## config.mk

```make
export PLATFORM = asap7
export DESIGN_NAME = sr_flag_arbiter
export DESIGN_NICKNAME = d
export VERILOG_FILES = /design/src/rtl/sr_flag_arbiter.sv
export SDC_FILE = /design/constraint.sdc
export NUM_CORES = 1
export LEC_CHECK = 0
export BUFFER_PORTS_ARGS = -buffer_cell BUFx4_ASAP7_75t_R
export CAP_MARGIN = 20
export CORE_MARGIN = 1
export CORE_UTILIZATION = 45
export CORNER = BC
export CTS_CLUSTER_SIZE = 24
export DETAILED_ROUTE_END_ITERATION = 8
export PLACE_DENSITY = 0.67
export REMOVE_ABC_BUFFERS = 1
export SKIP_LAST_GASP = 1
export SYNTH_ARGS = -nofsm -noshare
export SYNTH_HDL_FRONTEND = slang
export SYNTH_SLANG_ARGS = --single-unit
```

## constraint.sdc

```tcl
# times in ps, capacitances in fF
create_clock -name clk -period 242 [get_ports clk]
set_clock_uncertainty 20 [all_clocks]
set_input_delay 36.3 -clock clk [delete_from_list [all_inputs] [get_ports clk]]
set_output_delay 36.3 -clock clk [all_outputs]
set_load 5 [all_outputs]
```

## src/rtl/sr_flag_arbiter.sv

```systemverilog
// Round-robin arbiter that shares one SR status latch among N_REQ requesters.
// It grants one requester, pulses s/r for PULSE_CYC cycles, then confirms on q/qn before release.
module sr_flag_arbiter #(
  parameter int unsigned N_REQ     = 4,
  parameter int unsigned PULSE_CYC = 2,
  parameter int unsigned TIMEOUT   = 8,
  parameter int unsigned OW        = $clog2(N_REQ)
) (
  input  logic             clk,
  input  logic             rst,
  input  logic [N_REQ-1:0] set_req,
  input  logic [N_REQ-1:0] clr_req,
  output logic [N_REQ-1:0] grant,
  output logic [OW-1:0]    owner,
  output logic             busy,
  output logic             done,
  output logic             err,
  output logic             s_out,
  output logic             r_out,
  input  logic             q_in,
  input  logic             qn_in
);

  localparam logic [2:0] IDLE  = 3'd0;
  localparam logic [2:0] PULSE = 3'd1;
  localparam logic [2:0] CHECK = 3'd2;
  localparam logic [2:0] DONE  = 3'd3;
  localparam logic [2:0] ERR   = 3'd4;

  localparam int unsigned PW = $clog2(PULSE_CYC + 1);
  localparam int unsigned TW = $clog2(TIMEOUT + 1);
  localparam logic [PW-1:0] PULSE_LOAD   = PW'(PULSE_CYC - 1);
  localparam logic [TW-1:0] TIMEOUT_LAST = TW'(TIMEOUT - 1);
  localparam logic [OW-1:0] OWNER_LAST   = OW'(N_REQ - 1);

  logic [2:0]       state_q, state_d;
  logic [OW-1:0]    ptr_q, ptr_d;
  logic [OW-1:0]    owner_q, owner_d;
  logic [N_REQ-1:0] grant_q, grant_d;
  logic             op_set_q, op_set_d;
  logic [PW-1:0]    pcnt_q, pcnt_d;
  logic [TW-1:0]    tcnt_q, tcnt_d;
  logic             busy_q, busy_d;
  logic             done_q, done_d;
  logic             err_q, err_d;
  logic             s_q, s_d;
  logic             r_q, r_d;

  logic [N_REQ-1:0] active;
  logic             pick_valid;
  logic [OW-1:0]    pick_idx;
  logic             match;

  assign active = set_req | clr_req;

  // Both rails must agree with the requested value; q == qn is never a confirmation.
  assign match = op_set_q ? (q_in & ~qn_in) : (~q_in & qn_in);

  // First active requester at or above ptr, wrapping modulo N_REQ.
  always_comb begin : arbitrate
    int unsigned idx;
    idx        = 0;
    pick_valid = 1'b0;
    pick_idx   = '0;
    for (int unsigned i = 0; i < N_REQ; i++) begin
      idx = 32'(ptr_q) + i;
      if (idx >= N_REQ) begin
        idx = idx - N_REQ;
      end
      if (!pick_valid && active[OW'(idx)]) begin
        pick_valid = 1'b1;
        pick_idx   = OW'(idx);
      end
    end
  end

  always_comb begin : next_state
    state_d  = state_q;
    ptr_d    = ptr_q;
    owner_d  = owner_q;
    grant_d  = grant_q;
    op_set_d = op_set_q;
    pcnt_d   = pcnt_q;
    tcnt_d   = tcnt_q;

    case (state_q)
      IDLE: begin
        if (pick_valid) begin
          owner_d  = pick_idx;
          grant_d  = N_REQ'(1) << pick_idx;
          // Set wins a set/clear conflict, mirroring the latch's own priority.
          op_set_d = set_req[pick_idx];
          pcnt_d   = PULSE_LOAD;
          state_d  = PULSE;
        end
      end
      PULSE: begin
        if (pcnt_q == '0) begin
          tcnt_d  = '0;
          state_d = CHECK;
        end else begin
          pcnt_d = pcnt_q - PW'(1);
        end
      end
      CHECK: begin
        if (match) begin
          state_d = DONE;
        end else if (tcnt_q == TIMEOUT_LAST) begin
          state_d = ERR;
        end else begin
          tcnt_d = tcnt_q + TW'(1);
        end
      end
      DONE, ERR: begin
        grant_d = '0;
        ptr_d   = (owner_q == OWNER_LAST) ? '0 : owner_q + OW'(1);
        state_d = IDLE;
      end
      default: begin
        grant_d = '0;
        state_d = IDLE;
      end
    endcase
  end

  // Outputs are registered copies decoded from the next state.
  always_comb begin : next_outputs
    busy_d = (state_d != IDLE);
    done_d = (state_d == DONE);
    err_d  = (state_d == ERR);
    s_d    = (state_d == PULSE) & op_set_d;
    r_d    = (state_d == PULSE) & ~op_set_d;
  end

  always_ff @(posedge clk) begin
    if (rst) begin
      state_q  <= IDLE;
      ptr_q    <= '0;
      owner_q  <= '0;
      grant_q  <= '0;
      op_set_q <= 1'b0;
      pcnt_q   <= '0;
      tcnt_q   <= '0;
      busy_q   <= 1'b0;
      done_q   <= 1'b0;
      err_q    <= 1'b0;
      s_q      <= 1'b0;
      r_q      <= 1'b0;
    end else begin
      state_q  <= state_d;
      ptr_q    <= ptr_d;
      owner_q  <= owner_d;
      grant_q  <= grant_d;
      op_set_q <= op_set_d;
      pcnt_q   <= pcnt_d;
      tcnt_q   <= tcnt_d;
      busy_q   <= busy_d;
      done_q   <= done_d;
      err_q    <= err_d;
      s_q      <= s_d;
      r_q      <= r_d;
    end
  end

  assign grant = grant_q;
  assign owner = owner_q;
  assign busy  = busy_q;
  assign done  = done_q;
  assign err   = err_q;
  assign s_out = s_q;
  assign r_out = r_q;

endmodule

```

Yosys cells after proc, flatten, opt, wreduce, memory -nomap -nowiden
Index checks and enable logic that the tools add are counted.
{"block": "op_classes", "n_shift": 1, "order_cmp": 9, "addsub": 10, "n_reduce_logical": 17, "muxes": 40, "n_bitwise": 9, "eq_ne": 14}
{"operator": "2-to-1 mux 2 bit", "n": 11}
{"operator": "2-to-1 mux 4 bit", "n": 4}
{"operator": "case mux 4 bit (2 select lines)", "n": 2}
{"operator": "< comparator 2 x 3 -> 1 bit, second input constant", "n": 5}
{"operator": "2-to-1 mux 1 bit", "n": 12}
{"operator": "2-to-1 mux 3 bit", "n": 4}
{"operator": "binary-select mux 1 bit (select 2 bit)", "n": 5}
{"operator": "inequality test 2 bit, second input constant", "n": 5}
{"operator": "subtractor 2 x 1 -> 2 bit, second input constant", "n": 5}
{"operator": "== test 3 x 2 -> 1 bit, second input constant", "n": 3}
{"operator": "greater-or-equal comparator 3 bit, second input constant", "n": 3}
{"operator": "case mux 3 bit (3 select lines)", "n": 1}
{"operator": "adder 2 x 2 -> 3 bit, second input constant", "n": 2}
{"operator": "== test 3 x 1 -> 1 bit, second input constant", "n": 2}
{"operator": "== test 3 bit, second input constant", "n": 2}
{"operator": "adder 4 x 1 -> 4 bit, second input constant", "n": 1}
{"operator": "bitwise AND 1 bit", "n": 4}
{"operator": "== test 4 x 3 -> 1 bit, second input constant", "n": 1}
{"operator": "NOT 1 bit", "n": 4}
{"operator": "bitwise OR 4 bit", "n": 1}
{"operator": "case mux 2 bit (2 select lines)", "n": 1}
{"operator": "AND reduction 2 bit", "n": 2}
{"operator": "AND reduction 4 bit", "n": 1}
{"operator": "nonzero test 2 bit", "n": 2}
{"operator": "12 further kinds", "n": 17}
{"block": "word_totals", "in_bits": 12, "elab_cells": 112, "regBits": 23}

Longest topological paths before layout
Gate-level depths: netlist (run 1).
{"block": "logic_depth", "ltp_word": 20, "mapped_depth": 7, "ltp_nobuf": 6}

Worst setup path before layout (run 1)
OpenSTA, ideal clock, no wires.
{"block": "synth_path", "path_kind": "register to register", "from": "register, netlist name err", "to": "register tcnt_q[1]", "arrival_time_ps": 175.1, "slack_ps": 31.7, "setup_time_ps": 15.2, "stages_incl_launch_ff": 7, "synth_period_minus_slack_ps": 210.3, "path_cell_list": "DFFHQNx1 -> INVx2 -> OR3x1 -> OA33x2 -> BUFx2 -> OAI21x1 -> OA211x2"}
{"element": "end signal: assignment", "line_no": "156", "text": "tcnt_q <= tcnt_d;"}
{"element": "end: declaration", "line_no": "42", "text": "logic [TW-1:0] tcnt_q, tcnt_d;"}

Worst setup path in the final report (run 1)
{"block": "layout_path", "from": "register ptr_q[1]", "to": "register grant_q[2], in the netlist grant[2]"}
{"block": "layout_between", "elab_chain_cells": 17, "elab_cells_between_ends": 42, "classes_between": "add/sub (7); order compare (4); eq/ne (1); shift (1); mux (22); reduce/logical (7)"}
{"element": "start: declaration", "line_no": "37", "text": "logic [OW-1:0] ptr_q, ptr_d;"}
{"element": "start signal: assignment", "line_no": "151", "text": "ptr_q <= ptr_d;"}
{"element": "branches (longest 17 deep; another with adder 2 x 1 -> 3 bit)"}
{"element": "end signal: assignment", "line_no": "153", "text": "grant_q <= grant_d;"}
{"element": "end: declaration", "line_no": "39", "text": "logic [N_REQ-1:0] grant_q, grant_d;"}
Several ways; the timed one is not identified. The select of a mux whose other input is x is not followed.
A chain may end at the register's enable or synchronous reset.

==> flow_metrics.env, run 1 <==
export IMPL_core_um2=36.9
export IMPL_p_comb_share_pct=46.0
export IMPL_syn_cell_area_um2=17.7
export IMPL_crit_required_ps=250
export IMPL_maxCapViolations=0
export IMPL_total_leakage_power_nw=13.1
export IMPL_drt_iter0_drc=36
export IMPL_switching_share_pct=37.1
export IMPL_dieWidth_um=8.27
export IMPL_synthArstFlopShare_pct=0
export IMPL_first_pass_iters=2
export IMPL_p_int_uw=298
export IMPL_initial_core_util_pct=47.9
export IMPL_synth_seq_cells=22
export IMPL_worstPathCellList="AND2x2 -> AO222x2 -> OR3x1 -> OA33x2 -> NOR2x1"
export IMPL_timing_fmax_mhz=4800
export IMPL_dp_slack_ps=20.4
export IMPL_first_global_vias=1324
export IMPL_cts_path_max_buffers=2
export IMPL_setup_viol=0
export IMPL_place_gp_congestion=0.518
export IMPL_hpwl_um=270
export IMPL_nets=183
export IMPL_grt_max_degree=14
export IMPL_die_area_um2=68.4
export IMPL_wl_m4_um=22
export IMPL_cts_tree="done"
export IMPL_m3_length_um=164
export IMPL_synth_top_area_share_pct=36.3
export IMPL_stdcell_count=214
export IMPL_layout_commonest_cell="INVx1"
export IMPL_relSlewSlack_pct=79.7
export IMPL_seqPwrFrac_pct=40.5
export IMPL_vias_per_cell=6.35
export IMPL_p_switching_uw=176
export IMPL_outcome="complete, no violations"
export IMPL_worst_pin_slew_ps=64.9
export IMPL_peakVddDrop_mv=5.99
export IMPL_post_cts_repair_setup_buffers=0
export IMPL_syn_inst=144
export IMPL_ys_types=28
export IMPL_maxSlewViolCount=0
export IMPL_pwr_density_cell_nw_per_um2=22000
export IMPL_setup_tns_ps=0
export IMPL_cts_resized=0
export IMPL_dp_cells=209
export IMPL_setup_ws_ps=33.8
export IMPL_slowest_stage="DFFHQNx1"
export IMPL_endpoint_kind="flop"
export IMPL_synth_simple_area_share_pct=27.9
export IMPL_grt_pass1_wl_um=559
export IMPL_avgRoutedWirePerCell_um=1.53
export IMPL_synth_avg_cell_area_um2=0.123
export IMPL_clock_latency_ps=37
export IMPL_critPathTopFamily="compound AO/OA/AOI/OAI gates"
export IMPL_synth_area_leaders="DFFHQNx1 (36%), INVx1 (5.9%), OA211x2 (5.9%), OR3x1 (5.9%), AND3x1 (4.5%)"
export IMPL_final_cell_mix="INVx1 (24), DFFHQNx1 (22), BUFx4 (22), OR3x1 (12)"
export IMPL_layout_min_cycle_time_ps=208
export IMPL_ys_warn_count=1
export IMPL_grt_setup_unrepaired="false"
export IMPL_cts_root_buffer="BUFx2"
export IMPL_yosys_area_share_xor_xnor_pct=0.907
export IMPL_rows=22
export IMPL_seq_area_frac_synth_pct=36.3
export IMPL_num_vias=1358
export IMPL_synth_main_ff_cell="DFFHQNx1"
export IMPL_clk_pin_slew_worst_paths_ps=30
export IMPL_grt_usage_pct=6.39
export IMPL_cts_buffers=3
export IMPL_overflow=0
export IMPL_worstHoldPathType="primary input to flop"
export IMPL_area_growth_pct=21.6
export IMPL_antenna_left=0
export IMPL_pwr_share_clk_pct=13.5
export IMPL_crit_fanout=6
export IMPL_cp_buffers_inverters=0
export IMPL_synth_compound_area_share_pct=26.8
export IMPL_worstHoldStart="rst"
export IMPL_n_antenna_cell=0
export IMPL_drc=0
export IMPL_drive_above_1_share_pct=36.5
export IMPL_drt_wl_total_um=327
export IMPL_htreeDepth=1
export IMPL_startpoint="ptr_q[1]$_SDFFE_PP0P_"
export IMPL_timing_hold_ws_ps=5.85
export IMPL_criticalPathCategory="flop to flop"
export IMPL_final_hold_viol_count=0
export IMPL_wl_m2_um=122
export IMPL_max_stage_delay_ps=56
export IMPL_synthAdderAreaFrac_pct=0
export IMPL_cp_start_kind="flop"
export IMPL_period_share_pct=86.0
export IMPL_synth_comb_area_leader="simple AND/OR/NAND/NOR gates"
export IMPL_io_buffers=22
export IMPL_worst_ep_arrival_time_ps=216
export IMPL_r2r_start="ptr_q[1]$_SDFFE_PP0P_"
export IMPL_die_h_um=8.27
export IMPL_yosysTopAreaCell="DFFHQNx1"
export IMPL_clock_sinks=22
export IMPL_pin_count=23
-- Yosys cell counts, types with 3 or more instances --
cell and count:
INVx1 24, DFFHQNx1 22, OR3x1 12, AND3x1 9
NOR2x1 9, OA211x2 9, AO21x1 7, NAND2x1 6
AOI21x1 5, OA21x2 5, AND2x2 4, AND4x1 4
OAI21x1 4, OR2x2 4, AOI211x1 3, BUFx2 3
OA33x2 3
-- worst paths after layout --
path / to / slack, ps / cells past startpoint
setup / recovery: grant[2]$_SDFFE_PP0P_ / 34 / 5
setup reg to reg: grant[2]$_SDFFE_PP0P_ / 34 / 5
hold / removal: grant[1]$_SDFFE_PP0P_ / 6 / 3
hold reg to reg: tcnt_q[3]$_SDFFE_PP0P_ / 26 / 2
-- repair_timing --
item	CTS	global route
setup endpoints to repair	0	0
hold buffers	1	0
endpoints found under the hold margin	5	0
-- sequential cells by signal, indices dropped and copies added (netlist names) --
signal,count
state_q,2
tcnt_q,4
grant,4
pcnt_q,2
r_out,1
owner,2
op_set_q,1
done,1
ptr_q,2
err,1
s_out,1
busy,1
-- stage by stage --
step / util, % / power (mW) / instance area, um2
floorplan: - / 0.365 / 17.4
global placement: 57.3 / 0.414 / 21.1
detailed placement: 57.3 / 0.416 / 21.1
CTS: 58.3 / 0.477 / 21.5
global route: 58.3 / 0.490 / 21.5
finish: 58.3 / 0.474 / 21.5
-- power groups by stage --
stage	registers (mW)	clock network [mW]	logic, mW
CTS	0.192	0.0656	0.219
finish	0.192	0.0639	0.218
global route	0.194	0.0687	0.227
detailed placement	0.198	0	0.218
floorplan	0.197	0	0.168
global placement	0.197	0	0.216
-- worst reg2reg max path: cells and delay by family (launching register included) --
family             cells  stage delay, ps
and+or+nand+nor        3              61
DFF                    1              56
AOI/OAI and AO/OA      2              63
-- logic make-up (layout without fill, tap and decap cells) --
| family | after synthesis | after routing |
|---|---|---|
| buffers and inverters | 29 | 55 |
| AO/OA/AOI/OAI | 39 | 39 |
| flip-flops | 22 | 22 |
| XOR/XNOR | 1 | 1 |
| AND/OR/NAND/NOR | 53 | 53 |
-- area by class of cell --
cell class	instances	area, um2
Fill cell	216	15.4
Clock inverter	1	0.0729
Inverter	25	1.11
Tap cell	44	1.28
Multi-Input combinational cell	93	9.83
Clock buffer	3	0.219
Sequential cell	22	6.42
Timing Repair Buffer	26	2.58
-- layer usage --
layer,vias up,global-route usage [%],part of all wire [%]
M5,0,3.03,5.2
M3,73,12.8,50
M1,554,-,-
M2,708,13.2,37
M4,23,2.09,6.7
M7,-,0,0
M6,0,0,0
Note: power is estimated with default switching activity, not from simulation.
==> run 2, diff against run 1 <==
Settings changed: PLACE_DENSITY 0.67 to 0.72.
==> run 2 against run 1 <==
Flip-flop and latch count stayed put. Register-to-register slack hardly changed. Largest power group unchanged. Combinational power hardly changed. Worst hold slack better by 0.15 ps. Critical path depth is 1 higher. Setup slack worse by 1.0 ps. Fmax is 0.48% lower. Non-clock buffer count stayed put. Cell count stayed put. Power is 1.2% higher. Sequential share of layout area is 0.060 points lower. Highest routed layer unchanged.
==> flow_metrics.env, run 2 (synthesis results as in run 1) <==
export IMPL_grt_pass1_wl_um=548
export IMPL_pin_count=23
export IMPL_final_cell_mix="INVx1 (24), DFFHQNx1 (22), BUFx4 (22), OR3x1 (12)"
export IMPL_maxSlewViolCount=0
export IMPL_grt_usage_pct=6.32
export IMPL_overflow=0
export IMPL_rows=22
export IMPL_peakVddDrop_mv=5.72
export IMPL_num_vias=1341
export IMPL_clock_sinks=22
export IMPL_worst_pin_slew_ps=62.0
export IMPL_avgRoutedWirePerCell_um=1.49
export IMPL_place_gp_congestion=0.536
export IMPL_endpoint_kind="flop"
export IMPL_p_comb_share_pct=45.6
export IMPL_drt_iter0_drc=16
export IMPL_layout_commonest_cell="INVx1"
export IMPL_n_antenna_cell=0
export IMPL_die_area_um2=68.4
export IMPL_grt_max_degree=14
export IMPL_io_buffers=22
export IMPL_pwr_density_cell_nw_per_um2=22300
export IMPL_final_hold_viol_count=0
export IMPL_switching_share_pct=36.3
export IMPL_vias_per_cell=6.27
export IMPL_hpwl_um=264
export IMPL_p_switching_uw=174
export IMPL_crit_fanout=4
export IMPL_core_um2=36.9
export IMPL_cts_root_buffer="BUFx2"
export IMPL_area_growth_pct=21.8
export IMPL_cp_start_kind="flop"
export IMPL_setup_tns_ps=0
export IMPL_dp_cells=209
export IMPL_drive_above_1_share_pct=36.5
export IMPL_die_h_um=8.27
export IMPL_dieWidth_um=8.27
export IMPL_first_pass_iters=4
export IMPL_initial_core_util_pct=47.9
export IMPL_clk_pin_slew_worst_paths_ps=29
export IMPL_seqPwrFrac_pct=39.9
export IMPL_relSlewSlack_pct=80.6
export IMPL_first_global_vias=1276
export IMPL_antenna_left=0
export IMPL_cts_path_max_buffers=2
export IMPL_htreeDepth=1
export IMPL_cts_tree="done"
export IMPL_timing_fmax_mhz=4780
export IMPL_nets=183
export IMPL_period_share_pct=86.5
export IMPL_pwr_share_clk_pct=14.5
export IMPL_layout_min_cycle_time_ps=209
export IMPL_setup_viol=0
export IMPL_drc=0
export IMPL_stdcell_count=214
export IMPL_crit_required_ps=249
export IMPL_criticalPathCategory="flop to flop"
export IMPL_cts_buffers=3
export IMPL_clock_latency_ps=36
export IMPL_p_int_uw=306
export IMPL_worst_ep_arrival_time_ps=217
export IMPL_outcome="complete, no violations"
export IMPL_drt_wl_total_um=319
export IMPL_maxCapViolations=0
export IMPL_cts_resized=0
export IMPL_worstHoldPathType="primary input to flop"
export IMPL_total_leakage_power_nw=13.2
export IMPL_grt_setup_unrepaired="false"
==> run 2: changes by cell type in the layout (fill, tap and decap cells not counted) <==
cell    delta
INVx3      -1
BUFx4f     +1
==> run 2: routing by layer <==
layer / track usage (%) / up-vias / wire (um)
M1: - / 554 / -
M2: 14.2 / 697 / 129
M3: 11.5 / 73 / 147
M4: 1.78 / 17 / 24
M5: 3.54 / 0 / 18
M6: 0 / 0 / 0
M7: 0 / - / 0
==> run 2: per-stage QoR <==
step	util (%)	setup WS [ps]	total power, mW	cell area (um2)	hold WS (ps)
3_5_place_dp	57.3	17.2	0.416	21.1	24.1
4_1_cts	58.4	32.7	0.482	21.5	5.86
5_1_grt	58.4	25.4	0.496	21.5	6.35
6_report	58.4	32.8	0.480	21.5	6.00
3_3_place_gp	57.3	20.8	0.414	21.1	24.2
2_1_floorplan	-	29.0	0.365	17.4	11.0
==> run 2: final cells by class <==
| class | count | area, um2 |
|---|---|---|
| clock buffer | 4 | 0.335 |
| sequential | 22 | 6.42 |
| inverter | 25 | 1.11 |
| fill | 210 | 15.3 |
| multi-input combinational | 93 | 9.83 |
| timing repair buffer | 26 | 2.58 |
| tap | 44 | 1.28 |
==> run 2: path summary, 6_finish.rpt <==
kind	start	end	slack, ps	cells after the start
setup / recovery	ptr_q[0]$_SDFFE_PP0P_	s_out$_SDFF_PP0_	33	6
setup reg to reg	ptr_q[0]$_SDFFE_PP0P_	s_out$_SDFF_PP0_	33	6
hold / removal	rst	grant[3]$_SDFFE_PP0P_	6	3
hold reg to reg	tcnt_q[3]$_SDFFE_PP0P_	tcnt_q[3]$_SDFFE_PP0P_	25	2
==> run 2: power groups by stage <==
stage	registers, mW	logic [mW]	clock network [mW]
detailed placement	0.197	0.219	0
floorplan	0.197	0.168	0
global placement	0.197	0.217	0
CTS	0.192	0.219	0.0708
global route	0.193	0.228	0.0744
finish	0.192	0.218	0.0695
==> run 2: timing repair <==
item	4_1_cts	5_1_grt
hold buffers	1	0
endpoints found under the hold margin	5	0
setup buffers	0	0
==> run 2: worst max-delay path, stage by stage, from the launching register on <==
cell and delay (ps):
DFFHQNx1 50, INVx1 15, OA221x2 33, OAI21x1 18
AOI211x1 21, OAI21x1 19, AND4x1 24
==> run 3, diff against run 2 <==
Settings changed: ABC_AREA set to 1, PLACE_DENSITY 0.72 to 0.71.
==> run 3 against run 2 <==
The flow now finishes with violations (negative setup slack). Register-to-register slack got worse by 35 ps. Fmax fell by 14%. Clock power fell by 8.5%. Utilization fell by 1.4 points. Sequential power rose by 19%. Via count rose by 24%. Setup slack got worse by 35 ps. Synthesized area rose by 32%. Routed wire length rose by 19%. Flip-flop and latch count did not move. Synthesized cell count rose by 40%. Critical path type unchanged.
==> flow_metrics.env, run 3 <==
export IMPL_outcome="finished with violations"
export IMPL_violations="negative setup slack"
export IMPL_core_um2=50.0
export IMPL_finalPower_uw=885
export IMPL_syn_inst=201
export IMPL_io_buffers=22
export IMPL_synth_seq_cells=22
export IMPL_cts_buffers=3
export IMPL_cts_root_buffer="BUFx2"
export IMPL_p_int_uw=481
export IMPL_pwr_density_cell_nw_per_um2=31000
export IMPL_crit_fanout=9
export IMPL_dieWidth_um=9.20
export IMPL_relSlewSlack_pct=73.6
export IMPL_worstHoldPathType="primary input to flop"
export IMPL_synth_area_leaders="DFFHQNx1 (27%), OAI21x1 (9.0%), NAND2x1 (8.6%), AOI21x1 (8.5%), NOR2x1 (6.7%)"
export IMPL_die_area_um2=84.7
export IMPL_final_cell_mix="INVx1 (35), NAND2x1 (23), DFFHQNx1 (22), BUFx4 (22)"
export IMPL_holdPathStages=3
export IMPL_synth_compound_area_share_pct=28.9
export IMPL_setup_tns_ps=-6.23
export IMPL_first_pass_iters=3
export IMPL_p_comb_share_pct=67.0
export IMPL_r2r_start="ptr_q[0]$_SDFFE_PP0P_"
export IMPL_setup_ws_ps=-2.72
export IMPL_p_switching_uw=404
export IMPL_layout_min_cycle_time_ps=245
export IMPL_hpwl_um=332
export IMPL_period_share_pct=101
export IMPL_drt_wl_total_um=379
export IMPL_num_vias=1662
export IMPL_endpoint_kind="flop"
export IMPL_m3_length_um=184
export IMPL_yosys_area_share_xor_xnor_pct=2.19
export IMPL_synth_avg_cell_area_um2=0.116
export IMPL_htreeDepth=1
export IMPL_seqPwrFrac_pct=25.8
export IMPL_avgRoutedWirePerCell_um=1.29
export IMPL_synth_top_area_share_pct=27.5
export IMPL_synthAdderAreaFrac_pct=0
export IMPL_antenna_left=0
export IMPL_initial_core_util_pct=46.6
export IMPL_nets=255
export IMPL_total_leakage_power_nw=19.1
export IMPL_pwr_share_clk_pct=7.2
export IMPL_pin_count=23
export IMPL_switching_share_pct=45.7
export IMPL_timing_fmax_mhz=4090
export IMPL_syn_cell_area_um2=23.3
export IMPL_yosysTopAreaCell="DFFHQNx1"
export IMPL_drc=0
export IMPL_cts_path_max_buffers=2
export IMPL_ys_types=29
export IMPL_synth_comb_area_leader="simple AND/OR/NAND/NOR gates"
export IMPL_fin_util_pct=57.0
export IMPL_n_antenna_cell=0
export IMPL_drt_iter0_drc=12
export IMPL_grt_pass1_wl_um=669
export IMPL_synth_commonest_cells="INVx1 (35), NAND2x1 (23), DFFHQNx1 (22)"
export IMPL_cp_start_kind="flop"
export IMPL_synth_main_ff_cell="DFFHQNx1"
export IMPL_peakVddDrop_mv=5.76
export IMPL_vias_per_cell=5.65
export IMPL_clk_pin_slew_worst_paths_ps=28
export IMPL_place_gp_congestion=0.513
export IMPL_criticalPathCategory="flop to flop"
export IMPL_stdcell_count=294
export IMPL_rr_worst_depth=12
export IMPL_wl_m2_um=163
export IMPL_clock_sinks=22
export IMPL_maxCapViolations=0
export IMPL_dp_cells=286
export IMPL_maxSlewViolCount=0
export IMPL_wl_m4_um=21
export IMPL_worstHoldStart="rst"
export IMPL_r2r_end="grant[0]$_SDFFE_PP0P_"
export IMPL_grt_setup_unrepaired="true"
export IMPL_grt_max_degree=18
export IMPL_min_delay_worst_endpoint="op_set_q$_SDFF_PP0_"
export IMPL_dp_slack_ps=-5.06
export IMPL_setup_viol=4
export IMPL_worst_pin_slew_ps=84.5
export IMPL_seq_area_frac_synth_pct=27.5
export IMPL_ys_warn_count=1
export IMPL_grt_usage_pct=5.80
export IMPL_yosysMostFrequentCell="INVx1"
export IMPL_drive_above_1_share_pct=34.7
export IMPL_ff2ff_setup_slack_ps=-3
export IMPL_synth_simple_area_share_pct=29.4
export IMPL_final_hold_viol_count=0
export IMPL_area_growth_pct=22.2
export IMPL_first_global_vias=1629
export IMPL_rows=26
export IMPL_layout_commonest_cell="INVx1"
export IMPL_crit_required_ps=251
export IMPL_worst_ep_arrival_time_ps=254
export IMPL_cts_tree="done"
export IMPL_synthArstFlopShare_pct=0
export IMPL_die_h_um=9.20
export IMPL_clock_latency_ps=36
export IMPL_overflow=0
[run 3: per-stage QoR]
stage               instance area [um2]  hold slack, ps
CTS                                28.4            2.54
floorplan                          22.5            11.0
global route                       28.5            2.87
global placement                   27.8            17.0
detailed placement                 27.8            17.1
finish                             28.5            2.61
[run 3: power by group through the flow]
stage                     combinational (mW)  sequential (mW)  clock [mW]
after detailed placement               0.585            0.235           0
after CTS                              0.595            0.229      0.0649
after global placement                 0.584            0.235           0
after global routing                   0.622            0.231      0.0681
final                                  0.593            0.229      0.0636
after floorplan                        0.444            0.244           0
[run 3: how the worst max path moves through the flow]
stage                     startpoint                     to  slack [ps]  cells past startpoint
6_report       ptr_q[0]$_SDFFE_PP0P_  grant[0]$_SDFFE_PP0P_          -3                     12
2_1_floorplan  ptr_q[0]$_SDFFE_PP0P_  grant[0]$_SDFFE_PP0P_         -55                     10
5_1_grt        ptr_q[0]$_SDFFE_PP0P_       r_out$_SDFF_PP0_          -8                     13
3_3_place_gp   ptr_q[0]$_SDFFE_PP0P_  grant[1]$_SDFFE_PP0P_          -4                     11
4_1_cts        ptr_q[0]$_SDFFE_PP0P_  grant[0]$_SDFFE_PP0P_        -0.6                     12
3_5_place_dp   ptr_q[0]$_SDFFE_PP0P_  grant[0]$_SDFFE_PP0P_          -5                     11
[run 3: kinds of logic (layout without fill, tap and decap cells)]
kind of cell	Yosys count	after routing
and+or+nand+nor	70	70
buffers and inverters	46	87
xor gates and xnor gates	3	3
DFF	22	22
AOI/OAI and AO/OA	60	60
[run 3: critical path, stage by stage, from the launching register on]
cell and delay (ps):
DFFHQNx1 41, BUFx6f 20, INVx8 10, OAI21x1 14, NAND2x2 16, NAND2x2 11, NAND2x2 14, NOR2x1 15
NAND2x1 14, NAND2x2 13, INVx4 10, AND3x1 18, OA21x2 16
[run 3: routing by layer]
layer  share of wire, %  vias up  global-route usage, %
M7                    0        -                      0
M3                   49       51                   11.9
M4                  5.5       17                   1.38
M1                    -      717                      -
M5                  2.6        0                   1.39
M6                    0        0                      0
M2                   43      877                   13.2
[run 3: cell type report]
type / instances / area, um2
Fill cell: 291 / 21.5
Multi-Input combinational cell: 133 / 14.1
Sequential cell: 22 / 6.42
Timing Repair Buffer: 43 / 4.24
Inverter: 40 / 1.94
Tap cell: 52 / 1.52
Clock buffer: 3 / 0.219
Clock inverter: 1 / 0.0729
[run 3: what timing repair did]
action / CTS / global route
setup buffers: 2 / 1
gates resized for setup: 0 / 0
endpoints found under the setup margin: 6 / 6
pin swaps: 0 / 1
endpoints found under the hold margin: 4 / 0
hold buffers: 1 / 0
